<file path="src/rtl/wrapper_shift_update_reg.sv">
// Wrapper boundary/data register segment: parallel capture, bidirectional
// serial shift, shadow update register, shift counter and frame flag.
module wrapper_shift_update_reg #(
    parameter int               WIDTH     = 12,
    parameter logic [WIDTH-1:0] RESET_VAL = {WIDTH{1'b0}},
    parameter int               CW        = $clog2(WIDTH + 1)
) (
    input  logic             clk,
    input  logic             clr,
    input  logic [WIDTH-1:0] data_in,
    input  logic             capture,
    input  logic             shift_en,
    input  logic             dir,
    input  logic             si,
    input  logic             update,
    output logic             so,
    output logic [WIDTH-1:0] data_out,
    output logic [CW-1:0]    shift_count,
    output logic             frame_done
);

    localparam logic [CW-1:0] FULL = CW'(WIDTH);

    logic [WIDTH-1:0] shift_reg;
    logic [CW-1:0]    count_next;
    logic             shift_ok;

    // A shift is only accepted when no capture competes for the register.
    assign shift_ok = shift_en & ~capture;

    // Serial output is taken from whichever end the current direction empties.
    assign so = dir ? shift_reg[WIDTH-1] : shift_reg[0];

    // Next shift count: cleared by capture, saturating at WIDTH.
    always_comb begin
        count_next = shift_count;
        if (capture) begin
            count_next = '0;
        end else if (shift_ok && (shift_count != FULL)) begin
            count_next = shift_count + CW'(1);
        end
    end

    // Shift register: capture has priority over shifting in either direction.
    always_ff @(posedge clk or posedge clr) begin
        if (clr) begin
            shift_reg <= RESET_VAL;
        end else if (capture) begin
            shift_reg <= data_in;
        end else if (shift_en) begin
            if (dir) begin
                shift_reg <= {shift_reg[WIDTH-2:0], si};
            end else begin
                shift_reg <= {si, shift_reg[WIDTH-1:1]};
            end
        end
    end

    // Update register samples the pre-edge shift register contents.
    always_ff @(posedge clk or posedge clr) begin
        if (clr) begin
            data_out <= RESET_VAL;
        end else if (update) begin
            data_out <= shift_reg;
        end
    end

    // Counter and registered frame flag move together so they always agree.
    always_ff @(posedge clk or posedge clr) begin
        if (clr) begin
            shift_count <= '0;
            frame_done  <= 1'b0;
        end else begin
            shift_count <= count_next;
            frame_done  <= (count_next == FULL);
        end
    end

endmodule
</file>
<file path="config.mk">
export PLATFORM = asap7
export DESIGN_NAME = wrapper_shift_update_reg
export DESIGN_NICKNAME = d
export VERILOG_FILES = /design/src/rtl/wrapper_shift_update_reg.sv
export SDC_FILE = /design/constraint.sdc
export NUM_CORES = 1
export LEC_CHECK = 0
export ABC_CLOCK_PERIOD_IN_PS = 370
export BUFFER_PORTS_ARGS = -buffer_cell BUFx2_ASAP7_75t_R
export CORE_ASPECT_RATIO = 1.1
export CORE_MARGIN = 1.5
export CORE_UTILIZATION = 50
export CORNER = WC
export CTS_CLUSTER_SIZE = 28
export DETAILED_ROUTE_END_ITERATION = 8
export GPL_TIMING_DRIVEN = 1
export PLACE_DENSITY_LB_ADDON = 0.12
export SLEW_MARGIN = 0
export SYNTH_ARGS = -nofsm -noshare
export SYNTH_HDL_FRONTEND = slang
export SYNTH_SLANG_ARGS = --single-unit
</file>
<file path="constraint.sdc">
# times in ps, capacitances in fF
create_clock -name clk -period 370 [get_ports clk]
set_clock_uncertainty 5 [all_clocks]
set_input_delay 111 -clock clk [delete_from_list [all_inputs] [get_ports clk]]
set_output_delay 111 -clock clk [all_outputs]
set_load 5 [all_outputs]
</file>
<file path="asap7_excerpts/config.mk">
# Some lines of asap7/config.mk
# A value set with ?= is a default, which the design's own settings replace.
export DONT_USE_CELLS          = *x1p*_ASAP7* *xp*_ASAP7*
export DONT_USE_CELLS          += SDF* ICG*
export PLACE_DENSITY ?= 0.60
export MIN_ROUTING_LAYER       ?= M2
export MIN_CLK_ROUTING_LAYER   ?= M4
export MAX_ROUTING_LAYER       ?= M7
</file>
<file path="asap7_excerpts/tech.lef">
# Some lines of asap7/lef/asap7_tech_1x_201209.lef
LAYER M2
  TYPE ROUTING ;
  DIRECTION HORIZONTAL ;
  WIDTH 0.018 ;
  PITCH 0.045 0.036 ;
END M2
LAYER M3
  TYPE ROUTING ;
  DIRECTION VERTICAL ;
  PITCH 0.036 ;
  WIDTH 0.018 ;
END M3
LAYER M4
  TYPE ROUTING ;
  DIRECTION HORIZONTAL ;
  PITCH 0.048 ;
  WIDTH 0.024 ;
END M4
LAYER M5
  TYPE ROUTING ;
  DIRECTION VERTICAL ;
  PITCH 0.048 ;
  WIDTH 0.024 ;
END M5
LAYER M6
  TYPE ROUTING ;
  DIRECTION HORIZONTAL ;
  PITCH 0.064 ;
  WIDTH 0.032 ;
END M6
LAYER M7
  TYPE ROUTING ;
  DIRECTION VERTICAL ;
  PITCH 0.064 ;
  WIDTH 0.032 ;
  TYPE ROUTING ;
  DIRECTION VERTICAL ;
END M7
# Some lines of asap7/lef/asap7sc7p5t_28_R_1x_220121a.lef
SITE asap7sc7p5t
  CLASS CORE ;
  SIZE 0.054 BY 0.270 ;
END asap7sc7p5t
</file>
<file path="asap7_excerpts/setRC.tcl">
# Some lines of asap7/setRC.tcl
# Resistance in kohm and capacitance in fF, per um of wire. Final timing uses extracted values instead.
set_layer_rc -layer M2 -resistance 4.62311E-02 -capacitance 1.84542E-01
set_layer_rc -layer M3 -resistance 3.63251E-02 -capacitance 1.53955E-01
set_layer_rc -layer M4 -resistance 2.03083E-02 -capacitance 1.89434E-01
set_layer_rc -layer M5 -resistance 1.93005E-02 -capacitance 1.71593E-01
set_layer_rc -layer M6 -resistance 1.18619E-02 -capacitance 1.76146E-01
set_layer_rc -layer M7 -resistance 1.25311E-02 -capacitance 1.47030E-01
set_wire_rc -signal -resistance 3.23151E-02 -capacitance 1.73323E-01
set_wire_rc -clock -resistance 5.13971E-02 -capacitance 1.44549E-01
</file>
<file path="asap7_excerpts/cells.lib">
/* Parts of the Liberty data used for synthesis and timing (excerpt, values as in the source).
   Cells: for some kinds of gate, the type with the most instances after synthesis of the first run.
   It also covers part of the worst setup path after layout of the first run. Some of that path's
   arcs have their delay table, in full. The other tables are samples, cut to their first index
   points. Units and nominal conditions, the same in each file, are given once. Everything else is
   left out. */
/* asap7/lib/NLDM/asap7sc7p5t_INVBUF_RVT_SS_nldm_220122.lib.gz */
library (asap7sc7p5t_INVBUF_RVT_SS_nldm_211120) {
  delay_model : table_lookup;
  capacitive_load_unit (1,ff);
  leakage_power_unit : "1pW";
  time_unit : "1ps";
  voltage_unit : "1V";
  nom_temperature : 100;
  nom_voltage : 0.63;
  operating_conditions (PVT_0P63V_100C) {
    process : 1;
    temperature : 100;
    voltage : 0.63;
  }
  lu_table_template (delay_template_7x7_x1) {
    variable_1 : input_net_transition;
    variable_2 : total_output_net_capacitance;
  }
  cell (BUFx6f_ASAP7_75t_R) {
    area : 0.1458;
    pin (Y) {
      direction : output;
      function : "A";
      max_capacitance : 184.32;
      timing () {
        related_pin : "A";
        timing_sense : positive_unate;
        timing_type : combinational;
        cell_rise (delay_template_7x7_x1) {
          index_1 ("5, 10, 20, 40, 80, 160, 320");
          index_2 ("2.88, 5.76, 11.52, 23.04, 46.08, 92.16, 184.32");
          values ( \
            "20.5335, 24.3213, 31.0418, 43.7513, 68.6791, 118.332, 217.476", \
            "22.4354, 26.2877, 32.9521, 45.683, 70.6435, 120.283, 219.439", \
            "26.0903, 29.8465, 36.5101, 49.2132, 74.2049, 123.891, 223.056", \
            "32.6793, 36.4116, 43.1712, 55.8653, 80.8319, 130.511, 229.672", \
            "41.9632, 45.89, 52.7456, 65.4894, 90.5078, 140.126, 239.295", \
            "55.0518, 59.2984, 66.3618, 79.146, 104.113, 153.693, 252.871", \
            "72.2747, 77.3622, 84.9622, 97.9026, 122.668, 172.183, 271.924" \
          );
        }
      }
    }
    pin (A) {
      direction : input;
      capacitance : 1.11924;
    }
  }
  cell (INVx1_ASAP7_75t_R) {
    area : 0.04374;
    leakage_power () {
      value : 707.158;
    }
    pin (Y) {
      direction : output;
      function : "!A";
      max_capacitance : 46.08;
    }
    pin (A) {
      direction : input;
      capacitance : 0.578766;
    }
  }
}
/* asap7/lib/NLDM/asap7sc7p5t_OA_RVT_SS_nldm_211120.lib.gz */
library (asap7sc7p5t_OA_RVT_SS_nldm_211120) {
  lu_table_template (delay_template_7x7_x1) {
    variable_1 : input_net_transition;
    variable_2 : total_output_net_capacitance;
  }
  power_lut_template (power_template_7x7_x1) {
    variable_1 : input_transition_time;
    variable_2 : total_output_net_capacitance;
  }
  cell (OA21x2_ASAP7_75t_R) {
    area : 0.10206;
    leakage_power () {
      value : 2495.68;
    }
    pin (Y) {
      direction : output;
      function : "(A1 * B) + (A2 * B)";
      max_capacitance : 92.16;
      timing () {
        related_pin : "A1";
        timing_sense : positive_unate;
        timing_type : combinational;
        cell_rise (delay_template_7x7_x1) {
          index_1 ("5, 10, 20, 40, 80, 160, 320");
          index_2 ("1.44, 2.88, 5.76, 11.52, 23.04, 46.08, 92.16");
          values ( \
            "30.1973, 35.9995, 46.1266, 65.0827, 102.224, 176.124, 323.655", \
            "31.7284, 37.5386, 47.669, 66.6202, 103.766, 177.669, 325.215", \
            "35.1807, 40.9632, 51.1013, 70.0567, 107.191, 181.087, 328.617", \
            "41.7221, 47.4843, 57.5448, 76.5011, 113.65, 187.568, 335.124", \
            "52.1148, 57.9889, 68.2096, 87.2238, 124.394, 198.317, 345.894", \
            "66.5878, 72.7347, 82.9906, 102.009, 139.286, 213.206, 360.793", \
            "86.1749, 92.9303, 103.567, 122.737, 159.909, 234.004, 381.746" \
          );
        }
      }
      internal_power () {
        related_pin : "B";
        when : "(!A1 * A2)";
        rise_power (power_template_7x7_x1) {
          index_1 ("5, 10");
          index_2 ("1.44, 2.88, 5.76");
          values ( \
            "0.137654, 0.143701, 0.149335", \
            "0.135728, 0.141562, 0.147293" \
          );
        }
      }
    }
    pin (A1) {
      direction : input;
      capacitance : 0.513005;
    }
    pin (A2) {
      direction : input;
      capacitance : 0.542924;
    }
    pin (B) {
      direction : input;
      capacitance : 0.531608;
    }
  }
}
/* asap7/lib/NLDM/asap7sc7p5t_SEQ_RVT_SS_nldm_220123.lib */
library (asap7sc7p5t_SEQ_RVT_SS_nldm_220123) {
  power_lut_template (passive_power_template_7x1) {
    variable_1 : input_transition_time;
  }
  cell (DFFASRHQNx1_ASAP7_75t_R) {
    area : 0.37908;
    leakage_power () {
      value : 4004.39;
    }
    pin (QN) {
      direction : output;
      function : "IQN";
      max_capacitance : 46.08;
    }
    pin (CLK) {
      direction : input;
      capacitance : 0.433982;
      internal_power () {
        when : "(!D * !RESETN * !SETN * !QN)";
        rise_power (passive_power_template_7x1) {
          index_1 ("5, 10");
          values ( \
            "0.212268, 0.210696" \
          );
        }
      }
    }
    pin (D) {
      direction : input;
      capacitance : 0.527811;
    }
    pin (RESETN) {
      direction : input;
      capacitance : 0.704025;
    }
    pin (SETN) {
      direction : input;
      capacitance : 1.02641;
    }
    ff (IQN,IQNN) {
      clear : "!SETN";
      clocked_on : "CLK";
      next_state : "!D";
      preset : "!RESETN";
    }
  }
}
/* asap7/lib/NLDM/asap7sc7p5t_SIMPLE_RVT_SS_nldm_211120.lib.gz */
library (asap7sc7p5t_SIMPLE_RVT_SS_nldm_211120) {
  cell (NAND2x1_ASAP7_75t_R) {
    area : 0.08748;
    leakage_power () {
      value : 1019.9;
    }
    pin (Y) {
      direction : output;
      function : "(!A) + (!B)";
      max_capacitance : 46.08;
    }
    pin (A) {
      direction : input;
      capacitance : 0.924899;
    }
    pin (B) {
      direction : input;
      capacitance : 0.924444;
    }
  }
  cell (OR3x1_ASAP7_75t_R) {
    area : 0.08748;
    leakage_power () {
      value : 1201.74;
    }
    pin (Y) {
      direction : output;
      function : "(A) + (B) + (C)";
      max_capacitance : 46.08;
    }
    pin (A) {
      direction : input;
      capacitance : 0.549179;
    }
    pin (B) {
      direction : input;
      capacitance : 0.510903;
    }
    pin (C) {
      direction : input;
      capacitance : 0.511424;
    }
  }
}
</file>
## After elaboration in Yosys (flattened, before gate mapping)

Index checks and enable logic that the tools add are counted.

| operators by class | value |
|---|---|
| equal/unequal tests | 2 |
| multiplexer cells | 6 |
| add/sub/neg operators | 1 |
| reductions and logical operators | 2 |
| bitwise operators | 2 |

Operators with widths:

| kind | number |
|---|---|
| $mux 12 | 3 |
| $mux 4 | 2 |
| $add 4x1->4 const B | 1 |
| $eq 4x4->1 const B | 1 |
| $ne 4x4->1 const B | 1 |
| $reduce_bool 2->1 | 1 |
| $and 1x1->1 | 1 |
| $logic_and 1x1->1 | 1 |
| $mux 1 | 1 |
| $not 1->1 | 1 |

| word-level totals | value |
|---|---|
| flip-flop bits (word level) | 29 |
| input bits | 19 |

## Logic depth before layout (Yosys ltp)

Gate-level depths: netlist of the first run.

| depth | value |
|---|---|
| depth in word-level cells | 6 |
| mapped depth | 5 |

## Least setup slack after synthesis of the first run

No wires, ideal clock.

| timing path | value |
|---|---|
| path kind | input to output |
| start | input port dir |
| end | output port so |
| setup slack | 22.4 ps |
| data arrival time | 231.6 ps |
| path buffers | 2 |
| data required time | 254.0 ps |
| stages on the path | 4 |
| cell sequence | BUFx12f BUFx6f NAND2x1 OA21x2 |

| between the ends | value |
|---|---|
| word-level cells in the longest chain between the ends | 1 |

Ends and longest elaborated chain:

| item | line | text |
|---|---|---|
| start, declared | 13 | `input logic dir,` |
| $mux 1 | 32 | `assign so = dir ? shift_reg[WIDTH-1] : shift_reg[0];` |
| end, declared | 16 | `output logic so,` |

No other way between the ends.

## Worst setup path in the final report of the first run

| timing path | value |
|---|---|
| start | register shift_reg[0] |
| end | output port so |

| between the ends | value |
|---|---|
| word-level cells in the longest chain between the ends | 1 |

Ends and longest elaborated chain:

| item | line | text |
|---|---|---|
| start, declared | 24 | `logic [WIDTH-1:0] shift_reg;` |
| start signal, assigned | 49 | `shift_reg <= data_in;` |
| start signal, assigned | 52 | `shift_reg <= {shift_reg[WIDTH-2:0], si};` |
| start signal, assigned | 54 | `shift_reg <= {si, shift_reg[WIDTH-1:1]};` |
| $mux 1 | 32 |  |

No other way between the ends.

## The excerpt's cells in the synthesized netlist of the first run

Cells by type:

| cell | number | total area (sq um) |
|---|---|---|
| INVx1 | 35 | 1.531 |
| DFFASRHQNx1 | 29 | 10.993 |
| NAND2x1 | 19 | 1.662 |
| OA21x2 | 17 | 1.735 |
| OR3x1 | 12 | 1.050 |
| BUFx6f | 3 | 0.437 |
| types not in the excerpt (22) | 55 | 6.313 |
| total | 170 | 23.722 |

## Cell delays on the worst setup path of the routed design of the first run

With extracted wires. A load is pins plus wire; the timer also models wire resistance, so a delay can differ from the table's value at that load.

| launch | value |
|---|---|
| path kind | register to output |
| launch clock arrival | 72.6 ps |

Arcs:

| cell | arc | edge in and out | wire delay to the input (ps) | input transition (ps) | fanout | load capacitance (fF) | arc delay (ps) |
|---|---|---|---|---|---|---|---|
| DFFASRHQNx1 | CLK->QN | rise->fall | 0.0 | 43.2 | 2 | 1.57 | 104.2 |
| INVx1 | A->Y | fall->rise | 0.2 | 46.1 | 2 | 1.30 | 26.8 |
| OA21x2 | A1->Y | rise->rise | 0.0 | 31.2 | 1 | 1.38 | 38.6 |
| BUFx6f | A->Y | rise->rise | 0.2 | 18.7 | 1 | 5.13 | 28.3 |

| at the end point | value |
|---|---|
| data arrival time | 271.5 ps |
| data required time | 254.0 ps |
| setup slack | -17.5 ps |

==> results by group, run 1 <==
Timing
  • Least-Margin Pin Slew: 191 ps
  • Setup TNS Final: -17.5 ps
  • FMAX: 2580 MHz
  • RSZ-0062 raised after global routing: yes
  • Slack of the critical path: -17.5 ps
  • Slew Viols, Final: 0
  • Min cycle time layout: 388 ps
  • Fin crit share: 1.05
  • Max-Slew Margin vs Limit: 0.403
  • Fin. Hold Viols: 0
  • Final number of setup-violating endpoints: 1

Placed design
  • Final GP Congestion: 0.501
  • Total placed instance area: 28.3 um2
  • IO Port Bufs: 36
  • Placed insts: 283
  • Post-DP HPWL: 354 um

Clock tree
  • Cts bufs inserted: 5
  • CTS HTree Levels: 2
  • Max clock buf depth: 2
  • CTS tree: done
  • Clock Latency Late Sink: 73 ps
  • CTS sink cnt: 29
  • CTS clk-pin slew, worst paths: 43 ps
  • Root buffer cell: BUFx2
  • Cts hold-fix bufs: 0

Yosys
  • Leading area contributor after synthesis: DFFASRHQNx1
  • Ys flop type: DFFASRHQNx1
  • Synthesized area: 23.7 um2
  • Register bit total from synthesis: 29
  • Ys Warns: 1
  • Sequential-to-total area share from yosys stat: 0.463
  • Async set or reset register ratio after synthesis: 1.00
  • Synth unique cells: 28
  • Post-synth top cells: INVx1 (35), DFFASRHQNx1 (29), NAND2x1 (19)
  • Top cell type's share of synthesized area: 0.463
  • Avg Inst Size Synth: 0.140 um2
  • Mapped Cells: 170
  • Area contributors post-synth: DFFASRHQNx1 (46%), OA21x2 (7.3%), NAND2x1 (7.0%)
  • Most common cell in the netlist: INVx1

Die
  • Initial core utilization: 0.517
  • Die Y: 10.2 um
  • # rows: 26
  • Die width: 9.57 um
  • IO Pins: 37
  • Core area: 45.9 um2
  • Die area: 97.8 um2

Pwr
  • Sequential Power Share: 0.400
  • Worst vdd ir: 1220 uV
  • Overall Power: 0.179 mW
  • Leakage: 276 nW
  • Power Density: 5930 mW/mm2
  • Switching Power: 0.0592 mW
  • Clk network pwr share: 0.309
  • Cell internal pwr: 0.120 mW
  • Sw frac: 0.331
  • Combinational power share: 0.292

Routing
  • First-pass iteration count of the detailed router: 4
  • WL/cell: 1.56 um
  • DRT antenna net count: 0
  • Vias per cell: 5.82
  • M4 WL: 41 um
  • Drt drc: 0
  • Wire length on M3: 227 um
  • Initial drt markers: 82
  • DRT M2 WL: 173 um
  • Vias after detailed routing: 1763
  • Routed WL: 472 um

Worst hold path
  • Min-Delay Path Class: in -> reg

Global routing
  • Number of global-route vias before repair: 1649
  • Largest net degree at the start of global routing: 30
  • First-pass GRT wire length: 760 um
  • Total gr overflow: 0
  • Total GRT Usage: 0.0624

Critical path
  • Critical-path cell list: INVx1, OA21x2, BUFx6f
  • Worst Path Arrival: 272 ps
  • Top cell family by delay on the critical path: flip-flops
  • WP buf/inv: 2
  • Critical path class: reg -> out
  • CP max stage cell: DFFASRHQNx1
  • Crit-path max FO: 2
  • CP max stage delay: 104 ps
  • CP Capture Type: primary output
  • Type of origin of the critical path: flip-flop
  • Required @ worst endpoint: 254 ps

Finish
  • Final Non-Filler Cells: 303
  • Proportion of layout cells with a drive suffix above 1: 0.386
  • # diodes: 0
  • Layout Nets: 269
  • Design area: 30.2 um2
  • Area grow syn2layout: 27.3%
  • Post-layout util: 0.658

Job
  • Maxcap violations: 0

Run status
  • Status: finished with violations
  • Failing checks: setup timing
## placed cells by master, fill, tap and decap left out
master and count:
OA21x2 17, OA211x2 1, XNOR2x2 1, NAND2x1 19
OR4x1 2, INVx2 5, AOI21x1 2, OR2x2 3
AND4x1 2, BUFx6f 2, NOR2x1 7, BUFx4f 1
OR3x1 12, BUFx2 54, OAI22x1 1, AO21x1 8
AND2x4 1, BUFx3 5, TIEHIx1 29, AO31x2 1
INVx1 32, AO221x1 7, AO221x2 4, OR5x1 1
OAI21x1 1, DFFASRHQNx1 29, BUFx10 2, AND3x1 2
## metrics by stage
stage	worst slack, ps	hold slack [ps]
4_1_cts	-17.7	48.3
5_1_grt	-30.9	46.8
6_report	-17.5	51.6
3_5_place_dp	17.3	100
2_1_floorplan	22.4	95.8
3_3_place_gp	17.6	100
## routing by layer
layer  share of wire  GRT usage
M2              0.37      0.126
M3              0.48      0.122
M4             0.087     0.0297
M5             0.061     0.0267
M6                 0          0
M7                 0          0
## worst register-to-register path, delay by kind of cell (launching register included)
family	cells	stage delay, ps
AOI/OAI and AO/OA	1	17
buffers and inverters	1	49
DFF	1	108
and+or+nand+nor	2	115
## path summary, 6_finish.rpt
path                                          start                        to  slack [ps]  cells after the start
hold reg to reg            shift_reg[8]$_DFFE_PP0P_   data_out[8]$_DFFE_PP0P_          96                      2
setup / recovery           shift_reg[0]$_DFFE_PP0P_                        so         -18                      3
max in group asynchronous                       clr  shift_reg[3]$_DFFE_PP0P_         239                      2
min in group asynchronous                       clr  data_out[11]$_DFFE_PP0P_          72                      2
hold / removal                           data_in[0]  shift_reg[0]$_DFFE_PP0P_          52                      3
setup reg to reg           shift_count[2]$_DFF_PP0_  shift_count[3]$_DFF_PP0_          53                      4
## cell families (layout without fill, tap and decap cells)
logic type / count (synthesis) / in the layout / synth area share
and+or+nand+nor: 49 / 49 / 0.187
DFF: 29 / 29 / 0.463
buffers and inverters: 48 / 101 / 0.133
AOI/OAI and AO/OA: 42 / 42 / 0.208
xor gates and xnor gates: 1 / 1 / 0.00676
other: 1 / 29 / 0.00184
## what timing repair did
| action | CTS | global route |
|---|---|---|
| gates cloned | 0 | 0 |
| endpoints found under the setup margin | 5 | 3 |
| pin swaps | 1 | 0 |
| setup buffers | 7 | 5 |
| resized for setup | 7 | 3 |
| hold endpoints to repair | 0 | 0 |
## power groups by stage
stage,logic (mW),clock network (mW),registers [mW]
after floorplan,0.0401,0,0.0728
after detailed placement,0.0496,0,0.0734
after global placement,0.0489,0,0.0733
after CTS,0.0519,0.0558,0.0715
final,0.0522,0.0553,0.0715
after global routing,0.0549,0.0581,0.0720
## layout make-up
class	instances	area [um2]
clock buffers	8	0.846
fillers	270	15.7
inverters	37	1.69
multi-input cells	92	9.54
flip-flops and latches	29	11.0
well taps	52	1.52
tie cells	29	1.27
repair buffers	56	4.34
Note: power is estimated with default switching activity, not from simulation.
==> run 2, diff against run 1 <==
--- a/config.mk
+++ b/config.mk
@@ -19,3 +19,4 @@
 export SYNTH_ARGS = -nofsm -noshare
 export SYNTH_HDL_FRONTEND = slang
 export SYNTH_SLANG_ARGS = --single-unit
+export TNS_END_PERCENT = 5
==> results by group, run 2 (synthesized netlist as in run 1, its figures left out) <==
Clock tree
  • CTS sink cnt: 29 (unchanged)
  • Cts hold-fix bufs: 0 (unchanged)
  • Root buffer cell: BUFx2
  • CTS clk-pin slew, worst paths: 43 ps (about the same)
  • Clock Latency Late Sink: 74 ps (about the same)
  • Max clock buf depth: 2 (unchanged)
  • Cts bufs inserted: 5 (unchanged)
  • CTS tree: done
  • CTS HTree Levels: 2 (unchanged)

Finish
  • # diodes: 0 (unchanged)
  • Layout Nets: 262 (-2.6%)
  • Proportion of layout cells with a drive suffix above 1: 0.369 (-0.0176)
  • Post-layout util: 0.650 (-0.00795)
  • Most frequent cells in the layout: BUFx2 (47), INVx1 (32), DFFASRHQNx1 (29), TIEHIx1 (29), NAND2x1 (19)
  • Leading cell type in the layout, fill and taps excluded: BUFx2
  • Register area: 11.0 um2 (unchanged)
  • Layout fillers: 270 (unchanged)
  • Area grow syn2layout: 25.8%
  • Multi-input gate area: 9.54 um2 (unchanged)

Global routing
  • Total gr overflow: 0 (unchanged)
  • Number of global-route vias before repair: 1632 (-1.0%)
  • Total GRT Usage: 0.0616 (-0.000749)
  • Largest net degree at the start of global routing: 30 (unchanged)
  • First-pass GRT wire length: 752 um (-1.1%)

Timing
  • Slack of the critical path: -18.0 ps (-0.456 ps)
  • FMAX: 2580 MHz (-0.12%)
  • Slew Viols, Final: 0 (unchanged)
  • Min cycle time layout: 388 ps (+0.456 ps)
  • Final number of setup-violating endpoints: 3 (+2)
  • Fin crit share: 1.05 (+0.00123)
  • Least-Margin Pin Slew: 191 ps (-0.193 ps)
  • RSZ-0062 raised after global routing: yes
  • Fin Hold WS: 51.1 ps (-0.561 ps)
  • Setup TNS Final: -19.3 ps (-1.76 ps)
  • Fin. Hold Viols: 0 (unchanged)
  • Max-Slew Margin vs Limit: 0.403 (+0.000604)

Die
  • Die area: 97.8 um2 (unchanged)
  • Core area: 45.9 um2 (unchanged)
  • Die width: 9.57 um (unchanged)
  • Die Y: 10.2 um (unchanged)
  • # rows: 26 (unchanged)
  • Initial core utilization: 0.517 (unchanged)
  • IO Pins: 37 (unchanged)

Pwr
  • Cell internal pwr: 0.120 mW (about the same)
  • Worst vdd ir: 1240 uV (+1.7%)
  • Sw frac: 0.330 (-0.000454)
  • Switching Power: 0.0591 mW (-0.20%)
  • Power Density: 6000 mW/mm2 (+1.2%)
  • Sequential Power Share: 0.400 (about the same)
  • Clk network pwr share: 0.309 (about the same)
  • Combinational power share: 0.291 (about the same)
  • Leakage: 271 nW (-2.1%)
  • Overall Power: 0.179 mW (about the same)

Critical path
  • CP Capture Type: primary output
  • Critical path class: reg -> out
  • Critical-path cell list: INVx1, OA21x2, BUFx6f
  • Required @ worst endpoint: 254 ps (about the same)
  • Type of origin of the critical path: flip-flop
  • CP max stage cell: DFFASRHQNx1
  • CP max stage delay: 104 ps (about the same)
  • Worst Path Arrival: 272 ps (about the same)
  • Crit-path max FO: 2 (unchanged)

Routing
  • Vias after detailed routing: 1674 (-5.0%)
  • Vias per cell: 5.66 (-2.8%)
  • First-pass iteration count of the detailed router: 4 (unchanged)
  • Routed WL: 458 um (-3.0%)
  • DRT antenna net count: 0 (unchanged)
  • Drt drc: 0 (unchanged)
  • WL/cell: 1.55 um (-0.67%)
  • Initial drt markers: 92 (+12%)

Placed design
  • Final GP Congestion: 0.501 (unchanged)
  • IO Port Bufs: 36 (unchanged)
  • Post-DP HPWL: 354 um (unchanged)

Worst hold path
  • Min-Delay Path Class: in -> reg

Run status
  • Failing checks: setup timing
  • Status: finished with violations

Job
  • Maxcap violations: 0 (unchanged)
run 2: critical path: cells and delay by family (launching register included):
kind	cells	cell delay, ps
flip-flops	1	104
buffers and inverters	2	55
AO/OA/AOI/OAI	1	39
run 2: worst paths after layout:
kind / startpoint / to / slack, ps / cells after the start
min in group asynchronous: clr / data_out[11]$_DFFE_PP0P_ / 72 / 2
min: data_in[0] / shift_reg[0]$_DFFE_PP0P_ / 51 / 3
max: shift_reg[0]$_DFFE_PP0P_ / so / -18 / 3
max reg2reg: shift_count[2]$_DFF_PP0_ / shift_count[3]$_DFF_PP0_ / 55 / 4
max in group asynchronous: clr / shift_reg[3]$_DFFE_PP0P_ / 240 / 2
min reg2reg: shift_reg[8]$_DFFE_PP0P_ / data_out[8]$_DFFE_PP0P_ / 96 / 2
run 2: stage by stage:
stage / cells / instance area [um2] / setup slack [ps]
3_3_place_gp: 283 / 28.3 / 17.6
6_report: 296 / 29.8 / -18.0
3_5_place_dp: 283 / 28.3 / 17.3
5_1_grt: 296 / 29.8 / -30.9
2_1_floorplan: 198 / 24.9 / 22.4
4_1_cts: 295 / 29.7 / -17.7
run 2: timing repair:
action,in CTS,in global routing
endpoints found under the setup margin,5,5
pin swaps,1,0
setup buffers,4,1
gates resized for setup,12,3
run 2: area by class of cell:
cell class              count  share of cell area
flip-flops and latches     29               0.369
repair buffers             49               0.133
clock buffers               8              0.0283
multi-input cells          92               0.320
tie cells                  29              0.0425
inverters                  37              0.0567
well taps                  52              0.0508
run 2: routing by layer:
metal | share of wire | track usage | vias to the layer above | routed length, um
M4 | 0.081 | 0.0302 | 25 | 37
M5 | 0.059 | 0.0254 | 0 | 27
M1 | - | - | 669 | -
M3 | 0.49 | 0.121 | 85 | 223
M2 | 0.37 | 0.124 | 895 | 169
M7 | 0 | 0 | - | 0
M6 | 0 | 0 | 0 | 0
run 2: power groups by stage:
| stage | logic (mW) | clock network (mW) | registers [mW] |
|---|---|---|---|
| floorplan | 0.0401 | 0 | 0.0728 |
| global placement | 0.0489 | 0 | 0.0733 |
| detailed placement | 0.0496 | 0 | 0.0734 |
| CTS | 0.0520 | 0.0558 | 0.0715 |
| global route | 0.0548 | 0.0581 | 0.0720 |
| finish | 0.0520 | 0.0553 | 0.0715 |
==> run 3, diff against run 2 <==
--- a/config.mk
+++ b/config.mk
@@ -5,8 +5,10 @@
 export SDC_FILE = /design/constraint.sdc
 export NUM_CORES = 1
 export LEC_CHECK = 0
+export ABC_AREA = 1
 export ABC_CLOCK_PERIOD_IN_PS = 370
 export BUFFER_PORTS_ARGS = -buffer_cell BUFx2_ASAP7_75t_R
+export CAP_MARGIN = 20
 export CORE_ASPECT_RATIO = 1.1
 export CORE_MARGIN = 1.5
 export CORE_UTILIZATION = 50
==> results by group, run 3 <==
Critical path
  • Required @ worst endpoint: 254 ps (about the same)
  • Critical-path cell list: INVx2, AO21x1, BUFx3
  • CP max stage cell: DFFASRHQNx1
  • Type of origin of the critical path: flip-flop
  • CP Capture Type: primary output
  • Top cell family by delay on the critical path: flip-flops
  • Crit-path max FO: 2 (unchanged)
  • WP buf/inv: 2 (unchanged)
  • CP max stage delay: 107 ps (+3 ps)
  • Critical path class: reg -> out
  • Worst Path Arrival: 265 ps (-7 ps)

Timing
  • Slew Viols, Final: 0 (unchanged)
  • RSZ-0062 raised after global routing: yes
  • Final number of setup-violating endpoints: 3 (unchanged)
  • Slack of the critical path: -10.9 ps (+7.07 ps)
  • Fin. Hold Viols: 0 (unchanged)
  • FMAX: 2630 MHz (+1.9%)
  • Min cycle time layout: 381 ps (-7.07 ps)
  • Fin crit share: 1.03 (-0.0191)
  • Least-Margin Pin Slew: 189 ps (-2.24 ps)
  • Max-Slew Margin vs Limit: 0.410 (+0.00700)

Finish
  • Proportion of layout cells with a drive suffix above 1: 0.316 (-0.0531)
  • Post-layout util: 0.658 (+0.00731)
  • Multi-input gate area: 9.99 um2 (+4.7%)
  • Area grow syn2layout: 27.6%
  • # diodes: 0 (unchanged)
  • Most frequent cells in the layout: BUFx2 (35), DFFASRHQNx1 (29), TIEHIx1 (29)
  • Final Non-Filler Cells: 299 (+1.0%)
  • Layout fillers: 282 (+4.4%)
  • Register area: 11.0 um2 (unchanged)
  • Leading cell type in the layout, fill and taps excluded: BUFx2
  • Layout Nets: 265 (+1.1%)

Global routing
  • First-pass GRT wire length: 708 um (-5.9%)
  • Largest net degree at the start of global routing: 30 (unchanged)
  • Total gr overflow: 0 (unchanged)
  • Number of global-route vias before repair: 1598 (-2.1%)
  • Total GRT Usage: 0.0578 (-0.00377)

Clock tree
  • Root buffer cell: BUFx2
  • CTS HTree Levels: 2 (unchanged)
  • Clock Latency Late Sink: 73 ps (about the same)
  • Max clock buf depth: 2 (unchanged)
  • CTS clk-pin slew, worst paths: 45 ps (+2 ps)
  • CTS sink cnt: 29 (unchanged)
  • Cts bufs inserted: 5 (unchanged)
  • CTS tree: done

Yosys
  • Post-synth top cells: INVx1 (30), DFFASRHQNx1 (29), AO21x1 (25)
  • Synth unique cells: 22 (-21%)
  • Register bit total from synthesis: 29 (unchanged)
  • Async set or reset register ratio after synthesis: 1.00 (unchanged)
  • Sequential-to-total area share from yosys stat: 0.465 (+0.00143)
  • Ys flop type: DFFASRHQNx1
  • Mapped Cells: 175 (+2.9%)
  • Avg Inst Size Synth: 0.135 um2 (-3.2%)
  • Area contributors post-synth: DFFASRHQNx1 (46%), AO21x1 (9.2%), NOR2x1 (7.0%)
  • Most common cell in the netlist: INVx1
  • Leading area contributor after synthesis: DFFASRHQNx1
  • Top cell type's share of synthesized area: 0.465 (+0.00143)
  • Ys Warns: 1 (unchanged)
  • Synthesized area: 23.6 um2 (-0.31%)

Die
  • IO Pins: 37 (unchanged)
  • Core area: 45.9 um2 (unchanged)
  • Die Y: 10.2 um (-0.11%)
  • Die width: 9.56 um (-0.10%)
  • Die area: 97.6 um2 (-0.21%)
  • Initial core utilization: 0.516 (-0.00159)
  • # rows: 26 (unchanged)

Routing
  • DRT M2 WL: 163 um (-3.6%)
  • M4 WL: 39 um (+5.4%)
  • Vias after detailed routing: 1629 (-2.7%)
  • Drt drc: 0 (unchanged)
  • Wire length on M3: 212 um (-4.9%)
  • First-pass iteration count of the detailed router: 3 (-1)
  • Initial drt markers: 64 (-30%)
  • Vias per cell: 5.45 (-3.7%)
  • WL/cell: 1.45 um (-6.0%)
  • DRT antenna net count: 0 (unchanged)
  • Top sig layer: M5
  • Routed WL: 435 um (-5.0%)

Placed design
  • IO Port Bufs: 36 (unchanged)
  • Final GP Congestion: 0.528 (+5.4%)
  • Post-DP HPWL: 330 um (-6.8%)
  • Placed insts: 285 (+0.71%)

Pwr
  • Power Density: 5730 mW/mm2 (-4.4%)
  • Worst vdd ir: 1380 uV (+11%)
  • Leakage: 284 nW (+4.8%)

Run status
  • Status: finished with violations
  • Failing checks: setup timing

Job
  • Maxcap violations: 0 (unchanged)

Worst hold path
  • Min-Delay Path Class: in -> async
run 3: cell count changes in the layout (fill, tap and decap cells not counted), moves of 9 or more:
| cell | change |
|---|---|
| AO21x1 | +17 |
| BUFx2 | -12 |
| NOR2x1 | +12 |
| OR3x1 | -12 |
| AO22x1 | +11 |
| BUFx3 | +9 |
run 3: through the flow:
stage          TNS [ps]  hold slack, ps  power, mW  area (um2)  setup slack [ps]
6_report          -17.7            70.0      0.173        30.2             -10.9
5_1_grt           -61.4            71.6      0.179        30.2             -25.2
4_1_cts           -16.7            71.5      0.172        30.0             -12.8
3_5_place_dp          0             102      0.116        28.4              3.43
3_3_place_gp          0             101      0.116        28.4              5.88
2_1_floorplan         0            98.6      0.106        24.9              25.8
run 3: cells by family after synthesis:
family | synth area share
buffers and inverters | 0.111
AO/OA/AOI/OAI | 0.259
other | 0.00185
AND/OR/NAND/NOR | 0.163
flip-flops | 0.465
run 3: repair_timing:
action | in CTS | in global routing
hold buffers | 0 | 0
endpoints found under the setup margin | 5 | 15
setup buffers | 6 | 0
gates cloned | 0 | 0
gates resized for setup | 13 | 12
pin swaps | 1 | 0
run 3: report_power, final:
part	switching, mW	internal (mW)
Clock	0.0249	0.0304
Combinational	0.0283	0.0204
Sequential	0.00522	0.0634
run 3: metal layers:
layer  GRT usage  vias to the layer above
M7             0                        -
M6             0                        0
M5        0.0227                        0
M4        0.0327                       23
M3         0.111                       74
M2         0.118                      868
M1             -                      664
run 3: worst paths after layout:
| path | from | endpoint | slack [ps] | cells past startpoint |
|---|---|---|---|---|
| max | shift_reg[11]$_DFFE_PP0P_ | so | -11 | 3 |
| min | clr | data_out[10]$_DFFE_PP0P_ | 70 | 2 |
| max reg2reg | shift_count[0]$_DFF_PP0_ | frame_done$_DFF_PP0_ | 42 | 7 |
| min reg2reg | shift_reg[10]$_DFFE_PP0P_ | shift_reg[9]$_DFFE_PP0P_ | 100 | 2 |
| max in group asynchronous | clr | shift_reg[4]$_DFFE_PP0P_ | 240 | 2 |
| min in group clk | dir | shift_reg[7]$_DFFE_PP0P_ | 79 | 3 |
run 3: worst reg2reg max path, stage by stage (launching register included):
cell and delay (ps):
DFFASRHQNx1 112, BUFx2 50, NAND2x1 30, INVx1 18, AOI211x1 36, NOR2x1 31
NAND2x1 25, NOR2x1 17
run 3: area by class of cell:
type                            count  area share
Tie cell                           29      0.0420
Sequential cell                    29       0.364
Clock buffer                        8      0.0280
Inverter                           36      0.0599
Multi-Input combinational cell    100       0.331
Timing Repair Buffer               45       0.124
Tap cell                           52      0.0503
